### config.mk
export PLATFORM = ihp-sg13g2
export DESIGN_NAME = opb_simple_master
export DESIGN_NICKNAME = d
export VERILOG_FILES = /design/src/rtl/opb_simple_master.sv
export SDC_FILE = /design/constraint.sdc
export NUM_CORES = 1
export LEC_CHECK = 0
export BUFFER_PORTS_ARGS = -buffer_cell sg13g2_buf_2
export CORE_MARGIN = 25
export CORE_UTILIZATION = 52
export DETAILED_ROUTE_END_ITERATION = 12
export GPL_TIMING_DRIVEN = 0
export PLACE_DENSITY = 0.85
export SLEW_MARGIN = 20
export SYNTH_ARGS = -nofsm -noshare
export SYNTH_HDL_FRONTEND = slang
export SYNTH_SLANG_ARGS = --single-unit
### constraint.sdc
create_clock -name OPB_Clk -period 1.35 [get_ports OPB_Clk]
set_input_delay 0.0675 -clock OPB_Clk [delete_from_list [all_inputs] [get_ports OPB_Clk]]
set_output_delay 0.0675 -clock OPB_Clk [all_outputs]
set_load 0.05 [all_outputs]
### src/rtl/opb_simple_master.sv
// Single-beat OPB bus master: arbitrates, runs one transfer, and handles retry, errAck and timeout.
// Define OPB_SIMPLE_MASTER_BUSLOCK_EN to keep M_busLock asserted across retries.
module opb_simple_master #(
    parameter int C_TOUT_CYCLES = 16,
    parameter int C_MAX_RETRY   = 8
) (
    input  logic        OPB_Clk,
    input  logic        OPB_Rst,
    input  logic        req_valid,
    output logic        req_ready,
    input  logic        req_rnw,
    input  logic [31:0] req_addr,
    input  logic [31:0] req_wdata,
    input  logic [3:0]  req_be,
    output logic        rsp_valid,
    output logic [31:0] rsp_rdata,
    output logic        rsp_err,
    output logic        M_request,
    input  logic        OPB_MGrant,
    output logic        M_select,
    output logic        M_RNW,
    output logic [0:31] M_ABus,
    output logic [0:3]  M_BE,
    output logic [0:31] M_DBus,
    output logic        M_busLock,
    output logic        M_seqAddr,
    input  logic [0:31] OPB_DBus,
    input  logic        OPB_xferAck,
    input  logic        OPB_errAck,
    input  logic        OPB_retry,
    input  logic        OPB_toutSup,
    input  logic        OPB_timeout
);

    localparam logic [2:0] S_IDLE    = 3'd0;
    localparam logic [2:0] S_REQ     = 3'd1;
    localparam logic [2:0] S_XFER    = 3'd2;
    localparam logic [2:0] S_BACKOFF = 3'd3;
    localparam logic [2:0] S_RESP    = 3'd4;

    localparam logic [7:0] L_TOUT_LAST = 8'(C_TOUT_CYCLES - 1);
    localparam logic [7:0] L_MAX_RETRY = 8'(C_MAX_RETRY);

    logic [2:0]  r_state;
    logic        r_rnw;
    logic [31:0] r_addr;
    logic [31:0] r_wdata;
    logic [3:0]  r_be;
    logic [7:0]  r_retry_cnt;
    logic [7:0]  r_tout_cnt;

    logic        r_req_ready;
    logic        r_rsp_valid;
    logic [31:0] r_rsp_rdata;
    logic        r_rsp_err;
    logic        r_m_request;
    logic        r_m_select;
    logic        r_m_rnw;
    logic [0:31] r_m_abus;
    logic [0:3]  r_m_be;
    logic [0:31] r_m_dbus;
    logic        r_bus_lock;

    logic [2:0]  w_next_state;
    logic        w_rsp_err;
    logic        w_capture;
    logic        w_retry_inc;
    logic        w_tout_hit;
    logic        w_sel_next;

    // The counter hits its limit in the cycle it would step to C_TOUT_CYCLES.
    assign w_tout_hit = !OPB_toutSup && (r_tout_cnt == L_TOUT_LAST);
    assign w_sel_next = (w_next_state == S_XFER);

    // Next-state and completion decode; XFER exits follow ack > errAck > retry > timeout.
    always_comb begin
        w_next_state = r_state;
        w_rsp_err    = 1'b0;
        w_capture    = 1'b0;
        w_retry_inc  = 1'b0;
        case (r_state)
            S_IDLE:    w_next_state = req_valid ? S_REQ : S_IDLE;
            S_REQ:     w_next_state = OPB_MGrant ? S_XFER : S_REQ;
            S_XFER: begin
                if (OPB_xferAck) begin
                    w_next_state = S_RESP;
                    w_rsp_err    = OPB_errAck;
                    w_capture    = r_rnw & ~OPB_errAck;
                end else if (OPB_errAck) begin
                    w_next_state = S_RESP;
                    w_rsp_err    = 1'b1;
                end else if (OPB_retry) begin
                    if (r_retry_cnt == L_MAX_RETRY) begin
                        w_next_state = S_RESP;
                        w_rsp_err    = 1'b1;
                    end else begin
                        w_next_state = S_BACKOFF;
                        w_retry_inc  = 1'b1;
                    end
                end else if (OPB_timeout || w_tout_hit) begin
                    w_next_state = S_RESP;
                    w_rsp_err    = 1'b1;
                end else begin
                    w_next_state = S_XFER;
                end
            end
            S_BACKOFF: w_next_state = S_REQ;
            S_RESP:    w_next_state = S_IDLE;
            default:   w_next_state = S_IDLE;
        endcase
    end

    // State, latched request, counters and all bus/response outputs, registered from the next state.
    always_ff @(posedge OPB_Clk) begin
        if (OPB_Rst) begin
            r_state     <= S_IDLE;
            r_rnw       <= 1'b0;
            r_addr      <= 32'd0;
            r_wdata     <= 32'd0;
            r_be        <= 4'd0;
            r_retry_cnt <= 8'd0;
            r_tout_cnt  <= 8'd0;
            r_req_ready <= 1'b1;
            r_rsp_valid <= 1'b0;
            r_rsp_rdata <= 32'd0;
            r_rsp_err   <= 1'b0;
            r_m_request <= 1'b0;
            r_m_select  <= 1'b0;
            r_m_rnw     <= 1'b0;
            r_m_abus    <= 32'd0;
            r_m_be      <= 4'd0;
            r_m_dbus    <= 32'd0;
            r_bus_lock  <= 1'b0;
        end else begin
            r_state <= w_next_state;
            if (r_state == S_IDLE && req_valid) begin
                r_rnw   <= req_rnw;
                r_addr  <= req_addr;
                r_wdata <= req_wdata;
                r_be    <= req_be;
            end
            if (r_state == S_IDLE) begin
                r_retry_cnt <= 8'd0;
            end else if (w_retry_inc) begin
                r_retry_cnt <= r_retry_cnt + 8'd1;
            end
            // Held at zero outside XFER, so every select phase starts a fresh count.
            if (r_state != S_XFER) begin
                r_tout_cnt <= 8'd0;
            end else if (!OPB_toutSup) begin
                r_tout_cnt <= r_tout_cnt + 8'd1;
            end
            r_req_ready <= (w_next_state == S_IDLE);
            r_m_request <= (w_next_state == S_REQ);
            r_m_select  <= w_sel_next;
            r_m_rnw     <= w_sel_next & r_rnw;
            r_m_abus    <= w_sel_next ? r_addr : 32'd0;
            r_m_be      <= w_sel_next ? r_be : 4'd0;
            r_m_dbus    <= (w_sel_next && !r_rnw) ? r_wdata : 32'd0;
            r_rsp_valid <= (w_next_state == S_RESP);
            r_rsp_err   <= w_rsp_err;
            r_rsp_rdata <= w_capture ? OPB_DBus : 32'd0;
`ifdef OPB_SIMPLE_MASTER_BUSLOCK_EN
            r_bus_lock  <= w_sel_next || (w_next_state == S_BACKOFF) ||
                           ((w_next_state == S_REQ) && r_bus_lock);
`else
            r_bus_lock  <= 1'b0;
`endif
        end
    end

    assign req_ready = r_req_ready;
    assign rsp_valid = r_rsp_valid;
    assign rsp_rdata = r_rsp_rdata;
    assign rsp_err   = r_rsp_err;
    assign M_request = r_m_request;
    assign M_select  = r_m_select;
    assign M_RNW     = r_m_rnw;
    assign M_ABus    = r_m_abus;
    assign M_BE      = r_m_be;
    assign M_DBus    = r_m_dbus;
    assign M_busLock = r_bus_lock;
    assign M_seqAddr = 1'b0;

endmodule
---- After elaboration in Yosys (flattened, before gate mapping) ----
Cells that the tools add are included.
word-level totals
  bits in registers ....................... 194
  output and inout port bits .............. 108
  bits of input ports ..................... 110
  logic and storage cells ................. 69
cells by class
  add/subtract/negate cells ............... 2
  bitwise logic cells ..................... 7
  reduce and logical (&&, ||, !) cells .... 14
  eq/ne operators ......................... 9
  muxes and demuxes ....................... 20
operator list
  operator                                                number
  adder 8 x 1 -> 8 bit (second input constant)            2
  equality test 8 x 4 -> 1 bit (second input constant)    2
  two-way mux 3 bit                                       5
  two-way mux 1 bit                                       13
  one-hot mux 3 bit (4 select lines)                      1
  OR reduction 2 bit                                      6
  equality test 3 x 2 -> 1 bit (second input constant)    3
  equality test 3 x 1 -> 1 bit (second input constant)    2
  logical NOT 3 bit                                       2
  NOT 1 bit                                               5
  equality test 3 bit (second input constant)             1
  logical AND 1 bit                                       3
  inequality test 3 x 2 -> 1 bit (second input constant)  1
  AND 1 bit                                               2
  logical NOT 1 bit                                       2
  two-way mux 2 bit                                       1
  logical OR 1 bit                                        1

---- Longest topological paths before layout ----
Gate-level depths: netlist of the first run.
  depth after elaboration ................. 12
  depth in mapped cells ................... 9
  depth with buffers taken out ............ 5

---- Worst setup path before layout of the first run ----
OpenSTA, ideal clock, no wires.
  kind .................................... register -> register
  start point ............................. reg r_retry_cnt[0]
  end point ............................... reg r_m_dbus, in the netlist M_DBus[1]
  arrival time ............................ 1.119 ns
  setup time .............................. 0.118 ns
  cell stages (with the launch flop) ...... 9
  buffers on the path ..................... 3
  required time ........................... 1.232 ns
  clock period less this slack ............ 1.238 ns
  slack ................................... 0.112 ns
  path through ............................ dfrbpq_1 > nor4_2 > and3_1 > buf_4 > nor2_2 > nor4_2 > buf_8 > buf_8 > and3_1
on the way
  cells in the longest elaborated chain, start to end .. 10
ends and longest elaborated chain
  element                              RTL line  source
  from (decl)                          49        logic [7:0] r_retry_cnt;
  from (signal assigned)               145       r_retry_cnt <= r_retry_cnt + 8'd1;
  equality test 8 x 4 -> 1 bit         93        if (r_retry_cnt == L_MAX_RETRY) begin
  two-way mux 3 bit                    93
  two-way mux 3 bit                    92        end else if (OPB_retry) begin
  two-way mux 3 bit                    89        end else if (OPB_errAck) begin
  two-way mux 3 bit                    85        if (OPB_xferAck) begin
  one-hot mux 3 bit (4 select lines)   81        case (r_state)
  equality test 3 x 2 -> 1 bit         73        assign w_sel_next = (w_next_state == S_XFER);
  logical AND 1 bit                    159       r_m_dbus <= (w_sel_next && !r_rnw) ? r_wdata : 32'd0;
  NOT 1 bit (no source line)           -
  OR reduction 2 bit (no source line)  -
  to (signal assigned)                 159
  to (decl)                            61        logic [0:31] r_m_dbus;
No other way between the ends.
A chain may end at the register's enable or synchronous reset.

---- Worst setup path after layout of the first run ----
  start point ............................. reg r_retry_cnt[0]
  end point ............................... reg r_m_abus, in the netlist M_ABus[24]
on the way
  cells in the longest elaborated chain, start to end .. 9
ends and longest elaborated chain
  element                              RTL line  source
  equality test 8 x 4 -> 1 bit         93
  two-way mux 3 bit                    93
  two-way mux 3 bit                    92
  two-way mux 3 bit                    89
  two-way mux 3 bit                    85
  one-hot mux 3 bit (4 select lines)   81
  equality test 3 x 2 -> 1 bit         73
  NOT 1 bit (no source line)           -
  OR reduction 2 bit (no source line)  -
  to (signal assigned)                 157       r_m_abus <= w_sel_next ? r_addr : 32'd0;
  to (decl)                            59        logic [0:31] r_m_abus;
No other way between the ends.

==> results.txt, run 1 <==
result of the run -> finished with violations
failing checks -> negative hold slack, max-fanout violations, negative setup slack
total setup violations reported at the end of the flow -> 62
antenna violations before repair -> 0
Max Root-Sink Buffers -> 3
final core utilization -> 83.9%
crit path setup slack, layout -> -0.117 ns
Detail Placement HPWL -> 24.2 mm
proportion of synthesized chip area in sequential cells -> 68.7%
type of origin of the critical path -> register
CTS Buf Count -> 49
Metal2 WL -> 23.5 mm
Clock transition at path regs -> 0.03 ns
tightest hold margin -> -0.00321 ns
post-route insts no fill -> 1,306
number of inserted diodes -> 0
share of total power in combinational logic -> 6.3%
number of distinct library cell variants in the gate-level netlist after synthesis -> 29
CTS root buf -> buf_8
starting utilization of the core area -> 53.6%
die boundary width -> 213 um
overall track demand over capacity in global routing -> 11.6%
switching part of the total -> 16.3%
worst-path maximum fanout -> 8
count of filler cells inserted in the layout -> 782
Area Overhead vs Synth -> 56.7%
total of warnings raised by yosys -> 1
number of max-fanout violations in the final report -> 1
Final #Nets -> 1,417
largest net degree at the start of global routing -> 17
Critical Path RT -> 1.60 ns
H-tree depth -> 5
DR WL Metal4 -> 2.13 mm
number of global-route vias before repair -> 6,987
placeable core area -> 25,700 um^2
Iteration-0 DRC Markers -> 554
count of vias placed by the detailed router -> 7,049
Clock Skews -> 0.00895 ns
switching power summed over all nets -> 2.31 mW
I/O pin count -> 218
total number of placement rows -> 42
peak ir drop on the vdd network -> 10,100 uV
PD cells -> 658 nW/um^2
total placed cells including tap cells -> 1,115
leakage power -> 478 nW
global-route wire length before repair -> 57.4 mm
gate count after technology mapping -> 673
Max transition margin -> 89.3%
number of clock sinks seen by CTS -> 193
Sequential cell area -> 9470 um^2
global placer's final weighted congestion -> 0.583
number of remaining DRC errors -> 0
Fmax -> 682 MHz
Final min period -> 1.47 ns
wire length per cell -> 31.2 um
area occupied by multi-input gates -> 3920 um^2
total length of routed wires -> 40.8 mm
die area -> 45,200 um^2
Hold Vio Cnt, Final -> 1
pin slew with the least headroom to its limit -> 0.269 ns
data arrival time of the critical path -> 1.72 ns
clock tree from TritonCTS -> built
P_int -> 11.9 mW
class of the tightest hold or removal check -> primary input to register
mean area per synthesized cell -> 20.4 um^2
Metal3 WL -> 15.2 mm
detail-routed via count per cell -> 5.40
number of input and output port buffers inserted -> 213
post-synthesis instance area -> 13,800 um^2
unrepaired setup endpoints after global routing -> true
number of iterations in the first detailed-routing pass -> 4
chip height -> 213 um
overall power after layout -> 14.2 mW
Tcrit/Tclk final -> 109%
Sequential Power Share -> 56.1%
Worst-Skew Late Latency -> 0.37 ns
max-capacitance violation count -> 0
antenna-violating nets left -> 0
relative contribution of the clock network to total power -> 37.5%
Remaining Overflow, GRT -> 0
class of the most critical setup path -> register to register
tapcell count -> 0
endpoint class of the critical path -> register
share of final-layout standard cells stronger than drive strength 1 -> 27.0%
number of pins with negative max-slew slack in the final report -> 0
synthesized flop and latch total -> 193
area by class of cell:
cell class              count  area share [%]
flip-flops and latches    193            44.0
repair buffers            393            21.1
inverters                   7           0.177
tie cells                 195            6.57
plain buffers              47            3.00
multi-input cells         421            18.2
clock buffers              49            6.98
clock inverters             1          0.0253
metrics by stage:
step                setup TNS (ns)  setup slack, ns  area [um^2]
global route                -11.57           -0.227        21500
finish                       -4.43           -0.117        21500
floorplan                        0            0.112        15200
global placement             -2.15          -0.0582        17100
CTS                          -1.64          -0.0567        21100
detailed placement          -31.63           -0.596        17300
worst max-delay path, cell delays in order (launching register included):
cell      delay (ns)
dfrbpq_2        0.20
nor4_2          0.15
buf_1           0.10
and3_1          0.13
buf_8           0.09
nor2_2          0.06
nor4_2          0.15
buf_8           0.13
buf_16          0.08
buf_16          0.07
buf_2           0.07
and2_2          0.11
path summary, 6_finish.rpt:
path	from	end	slack [ns]	depth (start not counted)
worst max-delay path	r_retry_cnt[0]$_SDFFE_PP0P_	M_ABus[24]$_SDFF_PP0_	-0.12	11
worst max register to register	r_retry_cnt[0]$_SDFFE_PP0P_	M_ABus[24]$_SDFF_PP0_	-0.12	11
worst min register to register	r_addr[26]$_SDFFE_PP0P_	M_ABus[5]$_SDFF_PP0_	0.27	1
worst min-delay path	OPB_retry	rsp_err$_SDFF_PP0_	-0.003	4
flip-flops by register name (all words and copies together), names as in the netlist, 3 cells and up:
register     count
M_ABus          32
M_DBus          32
r_addr          32
r_wdata         32
rsp_rdata       32
r_retry_cnt      8
r_tout_cnt       8
M_BE             4
r_be             4
r_state          3
repair_timing:
action                     in CTS  in global routing
hold endpoints to repair      104                  0
setup endpoints to repair      84                141
resized for setup              52                 48
pin swaps                      27                 16
hold buffers                  106                  0
setup buffers                  20                 17
synth_stat cells:
cell / n / area, um^2
a21o_1: 1 / 12.7
a21oi_1: 74 / 671
a221oi_1: 1 / 14.5
and2_1: 76 / 689
and3_1: 19 / 241
buf_1: 33 / 240
buf_2: 5 / 45.4
buf_4: 6 / 87.1
buf_8: 6 / 142
dfrbpq_1: 193 / 9450
inv_1: 7 / 38.1
nand2_1: 162 / 1180
nand2b_1: 1 / 9.07
nand3_1: 4 / 36.3
nand4_1: 5 / 54.4
nor2_1: 21 / 152
nor2_2: 3 / 32.7
nor2b_1: 3 / 27.2
nor2b_2: 1 / 12.7
nor3_1: 7 / 63.5
nor3_2: 1 / 16.3
nor4_1: 20 / 218
nor4_2: 2 / 43.5
o21ai_1: 1 / 9.07
or2_1: 4 / 36.3
tiehi: 1 / 7.26
tielo: 1 / 7.26
xnor2_1: 10 / 145
xor2_1: 5 / 72.6
logic make-up after synthesis:
logic type,share of synthesized area [%]
xor+xnor,1.58
buf+inv,4.01
compound gates,5.14
flops,68.7
simple gates,20.4
other cells,0.106
placed cells by master (no fill, tap or decap), types with 8 or more instances in the layout:
master	instances
tiehi	193
nor4_2	16
dfrbpq_2	10
xnor2_1	10
buf_1	73
dfrbpq_1	183
buf_8	43
a21oi_1	73
inv_1	8
nor2_1	21
and2_1	72
dlygate4sd3_1	105
buf_16	27
and3_1	19
nand2_1	161
buf_2	237
power by group through the flow:
stage / logic, mW / registers (mW) / clock network, mW
6_report: 0.896 / 7.96 / 5.32
5_1_grt: 0.961 / 7.96 / 5.57
4_1_cts: 0.762 / 7.95 / 5.27
3_5_place_dp: 0.523 / 8.02 / 0
3_3_place_gp: 0.480 / 8.01 / 0
2_1_floorplan: 0.286 / 8.02 / 0
per-layer routing:
metal / share of wire [%] / vias to the layer above / global-route usage (%)
Metal1: - / 3417 / -
Metal4: 5.2 / 0 / 0.690
Metal2: 58 / 3339 / 32.5
Metal5: 0 / - / 0
Metal3: 37 / 293 / 15.3
Power figures use the tool's default switching activity.
==> inputs of run 2 (changes only) <==
--- a/config.mk
+++ b/config.mk
@@ -10,8 +10,9 @@
 export CORE_UTILIZATION = 52
 export DETAILED_ROUTE_END_ITERATION = 12
 export GPL_TIMING_DRIVEN = 0
+export MAX_ROUTING_LAYER = Metal4
 export PLACE_DENSITY = 0.85
-export SLEW_MARGIN = 20
+export SLEW_MARGIN = 15
 export SYNTH_ARGS = -nofsm -noshare
 export SYNTH_HDL_FRONTEND = slang
 export SYNTH_SLANG_ARGS = --single-unit
==> run 2 against run 1 <==
  * The flow still finishes with violations (negative hold slack, max-fanout violations, negative setup slack)
  * Power about the same
  * Clock power about the same
  * Wire length down 0.63%
  * Sequential power about the same
  * Clock skew up 0.0012 ns
  * Cell area down 0.19%
  * Critical path depth unchanged
  * Clock-buffer cell count unchanged
  * Via count about the same
  * Non-clock buffer count down 2
  * Hold slack better by 0.0026 ns
==> results.txt, run 2 (synthesized netlist as in run 1, its figures left out) <==
antenna violations before repair -> 0 (unchanged)
chip height -> 213 um (unchanged)
tightest hold margin -> -0.000605 ns (+0.00261 ns)
Remaining Overflow, GRT -> 0 (unchanged)
CTS root buf -> buf_8
peak ir drop on the vdd network -> 11,200 uV (+11%)
CTS Buf Count -> 49 (unchanged)
Max transition margin -> 88.8% (-0.45 points)
die boundary width -> 213 um (unchanged)
Iteration-0 DRC Markers -> 706 (+27%)
unrepaired setup endpoints after global routing -> true
cell count along the critical path -> 11 (unchanged)
number of buffer and inverter instances along the worst setup path -> 6 (unchanged)
commonest non-fill, non-tap cell in the layout -> buf_2
global-route wire length before repair -> 57.6 mm (+0.38%)
number of max-fanout violations in the final report -> 1 (unchanged)
Worst-Skew Late Latency -> 0.38 ns (about the same)
Final min period -> 1.49 ns (+0.0231 ns)
H-tree depth -> 5 (unchanged)
type of origin of the critical path -> register
Final #Nets -> 1,415 (-0.14%)
placeable core area -> 25,700 um^2 (unchanged)
DR WL Metal4 -> 2.15 mm (+1.2%)
clock tree from TritonCTS -> built
endpoint class of the critical path -> register
RR Endpoint -> M_ABus[24]$_SDFF_PP0_
Metal2 WL -> 23.2 mm (-1.2%)
PD cells -> 659 nW/um^2 (+0.21%)
total setup violations reported at the end of the flow -> 52 (-16%)
Worst Setup SP -> r_retry_cnt[0]$_SDFFE_PP0P_
total number of placement rows -> 42 (unchanged)
detail-routed via count per cell -> 5.40 (+0.12%)
cell chain of the critical path -> nor4_2 > buf_1 > and3_1 > buf_8 > nor2_2 > nor4_2 > buf_8 > buf_16 > buf_16 > buf_1 > and2_2
Detail Placement HPWL -> 24.2 mm (unchanged)
crit path setup slack, layout -> -0.140 ns (-0.0231 ns)
origin of the critical flop-to-flop path -> r_retry_cnt[0]$_SDFFE_PP0P_
worst-path maximum fanout -> 8 (unchanged)
post-route insts no fill -> 1,304 (-0.15%)
starting utilization of the core area -> 53.6% (unchanged)
die area -> 45,200 um^2 (unchanged)
pin slew with the least headroom to its limit -> 0.281 ns (+0.0114 ns)
Sequential cell area -> 9470 um^2 (about the same)
crit path max-delay cell type -> dfrbpq_2
largest net degree at the start of global routing -> 17 (unchanged)
Clock Skews -> 0.0102 ns (+0.00120 ns)
count of cells along the worst register-to-register path -> 11 (unchanged)
Clock transition at path regs -> 0.03 ns (about the same)
minimum setup slack among reg-to-reg paths -> -0.14 ns (-0.02 ns)
count of vias placed by the detailed router -> 7,047 (-0.028%)
number of clock sinks seen by CTS -> 193 (unchanged)
Metal3 WL -> 15.2 mm (about the same)
result of the run -> finished with violations
total placed cells including tap cells -> 1,115 (unchanged)
area occupied by multi-input gates -> 3900 um^2 (-0.55%)
total length of routed wires -> 40.5 mm (-0.63%)
share of final-layout standard cells stronger than drive strength 1 -> 26.7% (-0.27 points)
Critical Path RT -> 1.60 ns (about the same)
worst min-delay path startpoint -> OPB_retry
global placer's final weighted congestion -> 0.731 (+25%)
capture point of the critical path -> M_ABus[24]$_SDFF_PP0_
overall power after layout -> 14.2 mW (about the same)
tapcell count -> 0 (unchanged)
overall track demand over capacity in global routing -> 16.1% (+4.5 points)
number of remaining DRC errors -> 0 (unchanged)
number of pins with negative max-slew slack in the final report -> 0 (unchanged)
class of the most critical setup path -> register to register
Area Overhead vs Synth -> 56.4%
crit-path max cell delay -> 0.20 ns (about the same)
wire length per cell -> 31.1 um (-0.48%)
I/O pin count -> 218 (unchanged)
top library cells by usage in the layout, fill and taps aside -> buf_2, tiehi, dfrbpq_1, nand2_1, dlygate4sd3_1
Hold Vio Cnt, Final -> 1 (unchanged)
Fmax -> 671 MHz (-1.5%)
failing checks -> negative hold slack, max-fanout violations, negative setup slack
data arrival time of the critical path -> 1.74 ns (+0.02 ns)
antenna-violating nets left -> 0 (unchanged)
number of input and output port buffers inserted -> 213 (unchanged)
count of filler cells inserted in the layout -> 790 (+1.0%)
number of iterations in the first detailed-routing pass -> 4 (unchanged)
top cell family by delay on the critical path -> simple AND/OR/NAND/NOR gates
Max Root-Sink Buffers -> 3 (unchanged)
Tcrit/Tclk final -> 110% (+1.7 points)
leakage power -> 479 nW (+0.29%)
max-capacitance violation count -> 0 (unchanged)
class of the tightest hold or removal check -> primary input to register
number of inserted diodes -> 0 (unchanged)
number of global-route vias before repair -> 7,048 (+0.87%)
==> run 2: cell types whose count changed in the layout (fill, tap and decap cells not counted) <==
cell / delta
buf_1: +1
buf_2: -3
dfrbpq_1: -1
dfrbpq_2: +1
nor4_1: +2
nor4_2: -2
==> run 2: worst min-delay path, cell delays in order <==
cell     delay, ns
buf_2         0.09
a21oi_1       0.08
a21oi_1       0.07
nor2_1        0.03
==> run 2: metal layers <==
layer,GRT usage [%],up-vias,share of wire (%)
Metal5,-,-,0
Metal4,0.680,0,5.3
Metal3,15.2,293,37
Metal2,32.5,3341,57
Metal1,-,3413,-
==> run 2: timing repair <==
item                                   4_1_cts  5_1_grt
hold buffers                               106        0
gates resized for setup                     52       45
setup endpoints to repair                   84      141
setup buffers                               20       15
endpoints found under the hold margin      104        0
pin swaps                                   27       17
==> run 2: final cells by class <==
class | instances | area share [%]
plain buffers | 47 | 2.89
clock buffers | 49 | 6.99
clock inverters | 1 | 0.0253
inverters | 7 | 0.177
multi-input cells | 421 | 18.1
flip-flops and latches | 193 | 44.1
tie cells | 195 | 6.58
repair buffers | 391 | 21.1
==> run 2: through the flow <==
step	area, um^2	worst slack, ns	utilization, %	setup TNS [ns]
after global routing	21500	-0.222	83.8	-8.99
after CTS	21100	-0.0567	82.2	-1.64
after floorplan	15200	0.112	-	0
after global placement	17100	-0.0582	66.5	-2.15
after detailed placement	17300	-0.596	67.6	-31.63
final	21500	-0.140	83.8	-3.45
==> run 2: report_power, final <==
| part | internal [mW] | total [mW] | switching [mW] |
|---|---|---|---|
| combinational | 0.435 | 0.888 | 0.452 |
| sequential | 7.91 | 7.96 | 0.0474 |
| clock | 3.52 | 5.34 | 1.82 |
| total | 11.9 | 14.2 | 2.32 |
==> run 2: worst min path at each step <==
| stage | to | slack (ns) | cells after the start |
|---|---|---|---|
| floorplan | rsp_rdata[0]$_SDFF_PP0_ | 0.15 | 1 |
| global route | r_state[2]$_SDFF_PP0_ | 0.003 | 4 |
| detailed placement | rsp_rdata[6]$_SDFF_PP0_ | 0.22 | 2 |
| CTS | r_state[2]$_SDFF_PP0_ | 0.003 | 4 |
| global placement | rsp_rdata[31]$_SDFF_PP0_ | 0.22 | 2 |
| finish | rsp_err$_SDFF_PP0_ | -0.0006 | 4 |
